File: src/rtl/midi_pkg.sv
// Shared MIDI definitions: status nibbles, real-time threshold, baud rate and
// the state/event types used by the MIDI receive path.
package midi_pkg;

   localparam logic [3:0] NOTE_OFF     = 4'h8;
   localparam logic [3:0] NOTE_ON      = 4'h9;
   localparam logic [7:0] REALTIME_MIN = 8'hF8;
   localparam int         MIDI_BAUD    = 31250;

   typedef enum logic [1:0] {
      RX_IDLE,
      RX_START,
      RX_DATA,
      RX_STOP
   } rx_state_t;

   typedef enum logic [1:0] {
      WAIT_STATUS,
      WAIT_DATA1,
      WAIT_DATA2
   } parser_state_t;

   typedef struct packed {
      logic       note_on;
      logic [6:0] note;
      logic [6:0] velocity;
      logic [3:0] channel;
   } note_event_t;

   // Only note-on and note-off open a message this receiver cares about.
   function automatic logic is_note_status(input logic [7:0] b);
      return (b[7:4] == NOTE_OFF) || (b[7:4] == NOTE_ON);
   endfunction

endpackage

File: src/rtl/uart_rx.sv
// 8N1 UART byte receiver with a 2-flop input synchronizer and mid-bit sampling.
module uart_rx
   import midi_pkg::*;
#(
   parameter int CLK_FREQ = 100_000_000,
   parameter int BAUD     = MIDI_BAUD
) (
   input  logic       clk,
   input  logic       reset,
   input  logic       rx,
   output logic       byte_valid,
   output logic [7:0] data,
   output logic       framing_error
);

   localparam int BIT_PERIOD  = CLK_FREQ / BAUD;
   localparam int HALF_PERIOD = BIT_PERIOD / 2;
   localparam int CNT_W       = $clog2(BIT_PERIOD + 1);

   logic rx_meta, rx_sync, rx_prev;

   rx_state_t        state, state_next;
   logic [CNT_W-1:0] cnt, cnt_next;
   logic [2:0]       bit_idx, bit_idx_next;
   logic [7:0]       shift, shift_next;
   logic             byte_valid_next, framing_error_next;

   // NOTE: the synchronizer resets to 1 so a released reset looks like an idle
   // line and cannot fake a start edge.
   always_ff @(posedge clk or posedge reset) begin
      if (reset) begin
         rx_meta <= 1'b1;
         rx_sync <= 1'b1;
         rx_prev <= 1'b1;
      end else begin
         rx_meta <= rx;
         rx_sync <= rx_meta;
         rx_prev <= rx_sync;
      end
   end

   // NOTE: every state element uses <= so all flops update from the same
   // pre-edge values regardless of statement order.
   always_ff @(posedge clk or posedge reset) begin
      if (reset) begin
         state         <= RX_IDLE;
         cnt           <= '0;
         bit_idx       <= '0;
         shift         <= '0;
         byte_valid    <= 1'b0;
         framing_error <= 1'b0;
      end else begin
         state         <= state_next;
         cnt           <= cnt_next;
         bit_idx       <= bit_idx_next;
         shift         <= shift_next;
         byte_valid    <= byte_valid_next;
         framing_error <= framing_error_next;
      end
   end

   // NOTE: defaults first, so no path through the case leaves a variable
   // unassigned and infers a latch.
   always_comb begin
      state_next         = state;
      cnt_next           = cnt;
      bit_idx_next       = bit_idx;
      shift_next         = shift;
      byte_valid_next    = 1'b0;
      framing_error_next = 1'b0;

      case (state)
         RX_IDLE: begin
            if (rx_prev && !rx_sync) begin
               state_next = RX_START;
               cnt_next   = CNT_W'(HALF_PERIOD - 1);
            end
         end

         RX_START: begin
            if (cnt == '0) begin
               // A start bit that is high again at mid-bit was only a glitch.
               if (rx_sync) begin
                  state_next = RX_IDLE;
               end else begin
                  state_next   = RX_DATA;
                  cnt_next     = CNT_W'(BIT_PERIOD - 1);
                  bit_idx_next = '0;
               end
            end else begin
               cnt_next = cnt - 1'b1;
            end
         end

         RX_DATA: begin
            if (cnt == '0) begin
               shift_next = {rx_sync, shift[7:1]};
               cnt_next   = CNT_W'(BIT_PERIOD - 1);
               if (bit_idx == 3'd7) begin
                  state_next = RX_STOP;
               end else begin
                  bit_idx_next = bit_idx + 3'd1;
               end
            end else begin
               cnt_next = cnt - 1'b1;
            end
         end

         RX_STOP: begin
            if (cnt == '0) begin
               state_next         = RX_IDLE;
               byte_valid_next    = rx_sync;
               framing_error_next = !rx_sync;
            end else begin
               cnt_next = cnt - 1'b1;
            end
         end

         default: state_next = RX_IDLE;
      endcase
   end

   assign data = shift;

endmodule

File: src/rtl/midi_note_receiver.sv
// MIDI note-on/note-off receiver: UART byte stream into a running-status parser.
module midi_note_receiver
   import midi_pkg::*;
#(
   parameter int         CLK_FREQ     = 100_000_000,
   parameter int         BAUD         = MIDI_BAUD,
   parameter logic [3:0] MIDI_CHANNEL = 4'd0,
   parameter logic       OMNI         = 1'b0
) (
   input  logic       clk,
   input  logic       reset,
   input  logic       rx,
   output logic       note_valid,
   output logic       note_on,
   output logic [6:0] note,
   output logic [6:0] velocity,
   output logic [3:0] channel,
   output logic       framing_error
);

   logic       byte_valid;
   logic [7:0] rx_byte;
   logic       rx_framing_error;

   uart_rx #(
      .CLK_FREQ (CLK_FREQ),
      .BAUD     (BAUD)
   ) u_uart (
      .clk           (clk),
      .reset         (reset),
      .rx            (rx),
      .byte_valid    (byte_valid),
      .data          (rx_byte),
      .framing_error (rx_framing_error)
   );

   parser_state_t pstate, pstate_next;
   logic [7:0]    status, status_next;
   logic          status_valid, status_valid_next;
   logic [6:0]    data1, data1_next;
   logic          note_valid_next, note_on_next;
   logic [6:0]    note_next, velocity_next;
   logic [3:0]    channel_next;
   logic          channel_match;

   always_ff @(posedge clk or posedge reset) begin
      if (reset) begin
         pstate       <= WAIT_STATUS;
         status       <= '0;
         status_valid <= 1'b0;
         data1        <= '0;
         note_valid   <= 1'b0;
         note_on      <= 1'b0;
         note         <= '0;
         velocity     <= '0;
         channel      <= '0;
      end else begin
         pstate       <= pstate_next;
         status       <= status_next;
         status_valid <= status_valid_next;
         data1        <= data1_next;
         note_valid   <= note_valid_next;
         note_on      <= note_on_next;
         note         <= note_next;
         velocity     <= velocity_next;
         channel      <= channel_next;
      end
   end

   assign channel_match = OMNI || (status[3:0] == MIDI_CHANNEL);

   always_comb begin
      pstate_next       = pstate;
      status_next       = status;
      status_valid_next = status_valid;
      data1_next        = data1;
      note_valid_next   = 1'b0;
      note_on_next      = note_on;
      note_next         = note;
      velocity_next     = velocity;
      channel_next      = channel;

      if (rx_framing_error) begin
         pstate_next       = WAIT_STATUS;
         status_valid_next = 1'b0;
      end else if (byte_valid) begin
         if (rx_byte >= REALTIME_MIN) begin
            // Real-time bytes may interleave anywhere and leave the parser untouched.
            pstate_next = pstate;
         end else if (rx_byte[7]) begin
            if (is_note_status(rx_byte)) begin
               status_next       = rx_byte;
               status_valid_next = 1'b1;
               pstate_next       = WAIT_DATA1;
            end else begin
               status_valid_next = 1'b0;
               pstate_next       = WAIT_STATUS;
            end
         end else begin
            case (pstate)
               WAIT_STATUS: begin
                  if (status_valid) begin
                     data1_next  = rx_byte[6:0];
                     pstate_next = WAIT_DATA2;
                  end
               end

               WAIT_DATA1: begin
                  data1_next  = rx_byte[6:0];
                  pstate_next = WAIT_DATA2;
               end

               WAIT_DATA2: begin
                  pstate_next = WAIT_DATA1;
                  if (channel_match) begin
                     note_valid_next = 1'b1;
                     note_next       = data1;
                     velocity_next   = rx_byte[6:0];
                     channel_next    = status[3:0];
                     note_on_next    = (status[7:4] == NOTE_ON) && (rx_byte[6:0] != 7'd0);
                  end
               end

               default: pstate_next = WAIT_STATUS;
            endcase
         end
      end
   end

   assign framing_error = rx_framing_error;

endmodule

File: config.mk
export PLATFORM = ihp-sg13g2
export DESIGN_NAME = midi_note_receiver
export DESIGN_NICKNAME = d
export VERILOG_FILES = /design/src/rtl/midi_pkg.sv /design/src/rtl/uart_rx.sv /design/src/rtl/midi_note_receiver.sv
export SDC_FILE = /design/constraint.sdc
export NUM_CORES = 1
export LEC_CHECK = 0
export BUFFER_PORTS_ARGS = -buffer_cell sg13g2_buf_2
export CELL_PAD_IN_SITES_DETAIL_PLACEMENT = 0
export CELL_PAD_IN_SITES_GLOBAL_PLACEMENT = 2
export CORE_ASPECT_RATIO = 0.9
export CORE_MARGIN = 30
export CORE_UTILIZATION = 45
export DETAILED_ROUTE_END_ITERATION = 10
export PLACE_DENSITY = 0.88
export SLEW_MARGIN = 20
export SYNTH_ARGS = -nofsm -noshare
export SYNTH_HDL_FRONTEND = slang
export SYNTH_SLANG_ARGS = --single-unit
File: constraint.sdc
create_clock -name clk -period 2.9 [get_ports clk]
set_clock_uncertainty 0.2 [all_clocks]
set_input_delay 0 -clock clk [delete_from_list [all_inputs] [get_ports clk]]
set_output_delay 0 -clock clk [all_outputs]
set_load 0.02 [all_outputs]
==> metrics.csv, run 1 <==
stage;metric;value;unit
status;result of the run;finished with violations;
status;failing checks;fanout limit;
placed_design;dpl hpwl;5900;um
synthesis;portion of synthesized cell area occupied by the leading cell type;62.4;%
critical_path;signal arrival time at the worst endpoint;1770;ps
cts;root cell of the clock tree;buf_4;
synthesis;syn nets;257;
synthesis;Synth cell types;28;
route;number of nets still failing antenna checks after routing;0;
sta;final cycle utilization of the critical path;60.5;%
floorplanning;vertical die dimension;163;um
synthesis;Seq/Total Area, Yosys;62.4;%
synthesis;top cells by area, synth;dfrbpq_1, mux2_1, o21ai_1;
route;DR vias/cell;6.23;
sta;Final min period;1750;ps
critical_path;kind of start point of the critical path;register;
route;remaining design rule violation count;0;
sta;Tightest Pin Transition;625;ps
route;vias post-DR;1994;
global_routing;vias in the first global route;2158;
synthesis;top flip-flop cell by instance count after synthesis;dfrbpq_1;
critical_path;endpoint required time on the critical path;2910;ps
cts;total of cells resized after clock tree synthesis;0;
cts;Num CTS Buffers;17;
power;PnR Total Power;2.18;mW
power;maximum vdd ir drop;3.45;mV
sta;worst slew margin relative to its limit;75.1;%
cells_and_area;layout cell share with drive strength beyond 1;13.1;%
cts;number of hold buffers added after cts;4;
critical_path;cell with the biggest individual delay on the critical path;nor3_1;
cells_and_area;net count of the finished layout;313;
synthesis;cell accounting for the most synthesized area;dfrbpq_1;
cells_and_area;area delta synth->final;14.9;%
sta;TNS Setup;0;ps
placed_design;post-placement cell count;287;
floorplanning;effective utilization at floorplan;45.8;%
global_routing;global-route wire length before repair;13200;um
route;sum of Metal3 wire segment lengths after detailed routing;3570;um
synthesis;register bit total from synthesis;68;
floorplanning;number of primary I/O pins;24;
critical_path;Slowest Stage Delay on Critical Path;530;ps
route;routed length per placed instance;25.6;um
cells_and_area;Final Util;52.6;%
sta;final setup fails;0;
floorplanning;placement row count;27;
floorplanning;number of well taps;0;
critical_path;worst path cell trace;inv_1 -> nand3b_1 -> nor3_1 -> buf_1 -> mux2_1;
sta;max-fanout violation count;1;
synthesis;number of instances in the synthesized netlist;254;
critical_path;total buffers and inverters traversed by the critical path;2;
sta;final number of max-transition violations;0;
route;final wirelength;8180;um
cells_and_area;Antenna diodes;0;
global_routing;global-route total usage across every layer;4.05;%
cts;post-CTS setup repair buffer count;0;
route;detailed-router iteration count before antenna repair;4;
global_routing;pin count of the biggest net entering global routing;17;
route;Iteration-0 DRC Markers;110;
global_routing;Remaining Overflow, GRT;0;
synthesis;total of warnings raised by yosys;1;
synthesis;cell area after synthesis;5340;um^2
critical_path;Top delay family on crit path;simple AND/OR/NAND/NOR gates;
sta;achievable clock frequency;570;MHz
cells_and_area;final cell count without fillers;320;
cts;Clock H-tree levels;4;
floorplanning;horizontal die dimension;175;um
critical_path;Critical Path Fanout Max;8;
cts;clock latency of the later-clocked register in the worst-skew pair;330;ps
global_routing;initial antenna violation count;0;
critical_path;WS Path Type;reg2reg;
route;wire length on Metal4;100;um
cts;CTS tree;built;
cts;number of buffers on the longest clock path;2;
hold_path;path type of the worst min-delay path;reg2reg;
route;sum of routed wire segments on Metal2;4520;um
placed_design;Final GP Congestion;0.488;
cts;# clock sinks;68;
sta;RSZ-0062 raised after global routing;false;
power;Leak;382;nW
cts;CTS clk-pin slew, worst paths;30;ps
sta;Final Hold Slack;73.1;ps
floorplanning;Core Footprint;11700;um^2
flow_run;total of max-cap violations;0;
sta;final number of hold-violating endpoints;0;
critical_path;endpoint class of the critical path;register;
placed_design;number of port buffers;23;
power;power per cell area;355;nW/um^2
synthesis;per-instance average area after synthesis;21.0;um^2
floorplanning;Die Footprint;28600;um^2
[routing by layer]
metal | up-vias | track usage (%) | part of all wire (%)
Metal1 | 1074 | - | -
Metal3 | 18 | 6.74 | 44
Metal5 | - | 0 | 0
Metal4 | 0 | 0 | 1.2
Metal2 | 902 | 9.82 | 55
[logic make-up (layout without fill, tap and decap cells)]
group,after synthesis,in the layout,share of synthesized area [%]
AO/OA/AOI/OAI,41,41,7.47
flip-flops,68,68,62.4
AND/OR/NAND/NOR,87,87,15.3
multiplexers,35,35,11.9
XOR/XNOR,1,1,0.272
buffers and inverters,22,88,2.68
[Yosys cell counts (6+ instances only)]
cell type  instances
nor2_1            18
nor2b_1            8
mux2_1            35
and2_1             6
dfrbpq_1          68
buf_1              6
nor3_1             7
nor4_1             7
a21oi_1           12
nand2_1           15
a22oi_1           10
inv_1             14
o21ai_1           17
[final timing paths]
path	startpoint	endpoint	slack, ps	cells past startpoint
hold / removal	channel[0]	channel[0]	70	1
hold reg to reg	channel[0]	channel[0]	70	1
min in group asynchronous	reset	u_uart.rx_meta	210	3
setup / recovery	u_uart.data[7]	velocity[4]	1150	5
setup reg to reg	u_uart.data[7]	velocity[4]	1150	5
max in group asynchronous	reset	pstate[0]	1510	6
[final cells by class]
cell class	count	area, um^2
clock inverter	12	65.3
inverter	14	76.2
fill	624	5520
clock buffer	17	392
multi-input combinational	164	1870
sequential	68	3330
timing repair buffer	45	405
[cell usage in the layout, fill, tap and decap left out, types with 8 or more instances in the layout]
cell type	Yosys	layout
o21ai_1	17	17
nand2_1	15	15
nor2_1	18	18
a21oi_1	12	12
dfrbpq_1	68	68
mux2_1	35	35
buf_8	0	16
buf_2	1	23
a22oi_1	10	10
buf_1	6	18
nor2b_1	8	8
inv_1	14	26
[sequential cells by signal (all words and copies together) (netlist names)]
signal                cells
u_uart.state              2
pstate                    2
u_uart.rx_sync            1
u_uart.rx_prev            1
u_uart.framing_error      1
u_uart.bit_idx            3
data1                     7
channel                   4
note                      7
note_valid                1
u_uart.cnt               12
u_uart.byte_valid         1
u_uart.rx_meta            1
note_on                   1
u_uart.data               8
status                    8
status_valid              1
velocity                  7
[where the power goes]
part | switching (mW) | internal, mW | total (mW)
registers | 0.0413 | 1.35 | 1.39
logic | 0.0555 | 0.0457 | 0.101
clock network | 0.260 | 0.427 | 0.688
[worst reg2reg max path, delay by kind of cell (launching register included)]
kind | cells | stage delay, ps
mux | 1 | 200
buf+inv | 2 | 370
flops | 1 | 230
simple gates | 2 | 650
[metrics by stage]
stage                     setup WS, ps  area [um^2]
after floorplan                   1300         5340
after CTS                         1110         6140
after detailed placement          1080         5610
after global placement            1200         5610
after global routing               999         6140
final                             1150         6140
(Power assumes the default switching activity.)
==> inputs of run 2 (changes only) <==
--- a/config.mk
+++ b/config.mk
@@ -10,9 +10,9 @@
 export CELL_PAD_IN_SITES_GLOBAL_PLACEMENT = 2
 export CORE_ASPECT_RATIO = 0.9
 export CORE_MARGIN = 30
-export CORE_UTILIZATION = 45
+export CORE_UTILIZATION = 42
 export DETAILED_ROUTE_END_ITERATION = 10
-export PLACE_DENSITY = 0.88
+export PLACE_DENSITY = 0.83
 export SLEW_MARGIN = 20
 export SYNTH_ARGS = -nofsm -noshare
 export SYNTH_HDL_FRONTEND = slang
==> constraint.sdc (replaced) <==
create_clock -name clk -period 1.7 [get_ports clk]
set_clock_uncertainty 0.2 [all_clocks]
set_input_delay 0 -clock clk [delete_from_list [all_inputs] [get_ports clk]]
set_output_delay 0 -clock clk [all_outputs]
set_load 0.02 [all_outputs]
==> metrics.csv, run 2 (synthesis gave the netlist of run 1 again) <==
stage;metric;value;unit;change
status;result of the run;finished with violations;;unchanged
status;failing checks;fanout limit;;unchanged
cells_and_area;most common cell after layout, fill and taps aside;dfrbpq_1;;unchanged
cts;total of cells resized after clock tree synthesis;0;;unchanged
cts;root cell of the clock tree;buf_4;;unchanged
cts;CTS clk-pin slew, worst paths;30;ps;about the same
sta;max-fanout violation count;1;;unchanged
sta;final cycle utilization of the critical path;90.0;%;was 60.5%
route;DR vias/cell;6.09;;was 6.23
critical_path;total buffers and inverters traversed by the critical path;1;;was 2
route;number of nets still failing antenna checks after routing;0;;unchanged
critical_path;Critical Path Fanout Max;8;;unchanged
global_routing;GR Layer Usage Metal4;0;%;unchanged
global_routing;initial antenna violation count;0;;unchanged
cells_and_area;area delta synth->final;16.5;%;was 14.9%
sta;worst slew margin relative to its limit;87.4;%;was 75.1%
cts;Clock H-tree levels;4;;unchanged
cells_and_area;Antenna diodes;0;;unchanged
cells_and_area;number of flip-flops under the largest register name;12;;unchanged
floorplanning;effective utilization at floorplan;42.6;%;was 45.8%
sta;Final Hold Slack;71.7;ps;was 73.1 ps
floorplanning;Die Footprint;29900;um^2;was 28600 um^2
floorplanning;number of primary I/O pins;24;;unchanged
power;Leak;429;nW;was 382 nW
route;Iteration-0 DRC Markers;92;;was 110
global_routing;Remaining Overflow, GRT;0;;unchanged
global_routing;global-route wire length before repair;13600;um;was 13200 um
route;detailed-router iteration count before antenna repair;4;;unchanged
cts;number of buffers on the longest clock path;2;;unchanged
sta;final number of max-transition violations;0;;unchanged
critical_path;logic depth of the worst path, buffers included;6;;was 5
power;maximum vdd ir drop;4.98;mV;was 3.45 mV
power;power per cell area;600;nW/um^2;was 355 nW/um^2
critical_path;kind of start point of the critical path;register;;unchanged
route;remaining design rule violation count;0;;unchanged
route;routed length per placed instance;25.0;um;was 25.6 um
sta;final number of hold-violating endpoints;0;;unchanged
critical_path;WS Path Type;reg2reg;;unchanged
global_routing;vias in the first global route;2172;;was 2158
route;final wirelength;8270;um;was 8180 um
cts;clock latency of the later-clocked register in the worst-skew pair;330;ps;about the same
floorplanning;horizontal die dimension;179;um;was 175 um
critical_path;worst path cell trace;nor4_2 -> and4_1 -> buf_1 -> nor2b_1 -> nor2_1 -> a221oi_1;;was inv_1 -> nand3b_1 -> nor3_1 -> buf_1 -> mux2_1
sta;Tightest Pin Transition;316;ps;was 625 ps
global_routing;pin count of the biggest net entering global routing;17;;unchanged
sta;TNS Setup;0;ps;unchanged
sta;Final min period;1530;ps;was 1750 ps
cells_and_area;net count of the finished layout;324;;was 313
cells_and_area;final standard cell area without fillers;6220;um^2;was 6140 um^2
critical_path;signal arrival time at the worst endpoint;1520;ps;was 1770 ps
global_routing;busiest grt layer;Metal2;;unchanged
critical_path;cell with the biggest individual delay on the critical path;nor4_2;;was nor3_1
critical_path;Worst setup startpoint;u_uart.cnt[0];;was u_uart.data[7]
critical_path;Slowest Stage Delay on Critical Path;270;ps;was 530 ps
cts;# clock sinks;68;;unchanged
critical_path;Top delay family on crit path;simple AND/OR/NAND/NOR gates;;unchanged
placed_design;worst setup timing slack at the placement stage;189;ps;was 1080 ps
hold_path;hold wc startpoint;channel[3];;was channel[0]
hold_path;instance count along the most critical hold path;1;;unchanged
global_routing;global-route total usage across every layer;3.96;%;was 4.05%
global_routing;Metal2 track utilization from global routing;9.75;%;was 9.82%
critical_path;endpoint required time on the critical path;1680;ps;was 2910 ps
flow_run;total of max-cap violations;0;;unchanged
critical_path;launch instance of the worst register-to-register path;u_uart.cnt[0];;was u_uart.data[7]
cells_and_area;Biggest register;u_uart.cnt;;unchanged
sta;achievable clock frequency;653;MHz;was 570 MHz
global_routing;Metal3 GRT Util;6.40;%;was 6.74%
cts;Num CTS Buffers;17;;unchanged
hold_path;path type of the worst min-delay path;reg2reg;;unchanged
floorplanning;Core Footprint;12500;um^2;was 11700 um^2
sta;RSZ-0062 raised after global routing;false;;unchanged
placed_design;number of port buffers;23;;unchanged
floorplanning;placement row count;28;;was 27
floorplanning;number of well taps;0;;unchanged
placed_design;Final GP Congestion;0.470;;was 0.488
placed_design;dpl cell area;5700;um^2;was 5610 um^2
placed_design;dpl hpwl;6030;um;was 5900 um
critical_path;length in cells of the worst reg-to-reg path;6;;was 5
power;PnR Total Power;3.73;mW;was 2.18 mW
floorplanning;vertical die dimension;167;um;was 163 um
sta;final setup fails;0;;unchanged
sta;crit path setup slack, layout;169;ps;was 1150 ps
cells_and_area;most frequent cells in the layout;dfrbpq_1, mux2_1, inv_1, buf_2, buf_1;;was dfrbpq_1, mux2_1, inv_1
cts;CTS tree;built;;unchanged
critical_path;endpoint class of the critical path;register;;unchanged
route;vias post-DR;2016;;was 1994
cells_and_area;layout cell share with drive strength beyond 1;13.6;%;was 13.1%
[run 2: where the power goes]
group	switching, mW	internal, mW
registers	0.0698	2.30
clock network	0.456	0.729
logic	0.0969	0.0795
[run 2: what timing repair did]
item / in CTS / in global routing
setup buffers: 0 / 0
hold buffers: 4 / 0
hold endpoints to repair: 7 / 0
[run 2: final cells by class]
class	instances	area [um^2]
Fill cell	708	6330
Sequential cell	68	3330
Multi-Input combinational cell	164	1870
Timing Repair Buffer	56	490
Clock buffer	17	392
Inverter	14	76.2
Clock inverter	12	65.3
[run 2: path summary, 6_finish.rpt]
check / slack [ps] / endpoint
max: 170 / u_uart.bit_idx[0]
min: 70 / channel[3]
max reg2reg: 170 / u_uart.bit_idx[0]
min reg2reg: 70 / channel[3]
max in group asynchronous: 610 / pstate[1]
min in group asynchronous: 160 / u_uart.state[0]
[run 2: metrics by stage]
stage / instances / util, %
floorplan: 254 / -
global placement: 298 / 45.4
detailed placement: 298 / 45.4
CTS: 331 / 49.6
global route: 331 / 49.6
finish: 331 / 49.6
[run 2: routing by layer]
layer / part of all wire (%) / routed length, um
Metal2: 56 / 4670
Metal3: 43 / 3590
Metal4: 0.13 / 11
Metal5: 0 / 0
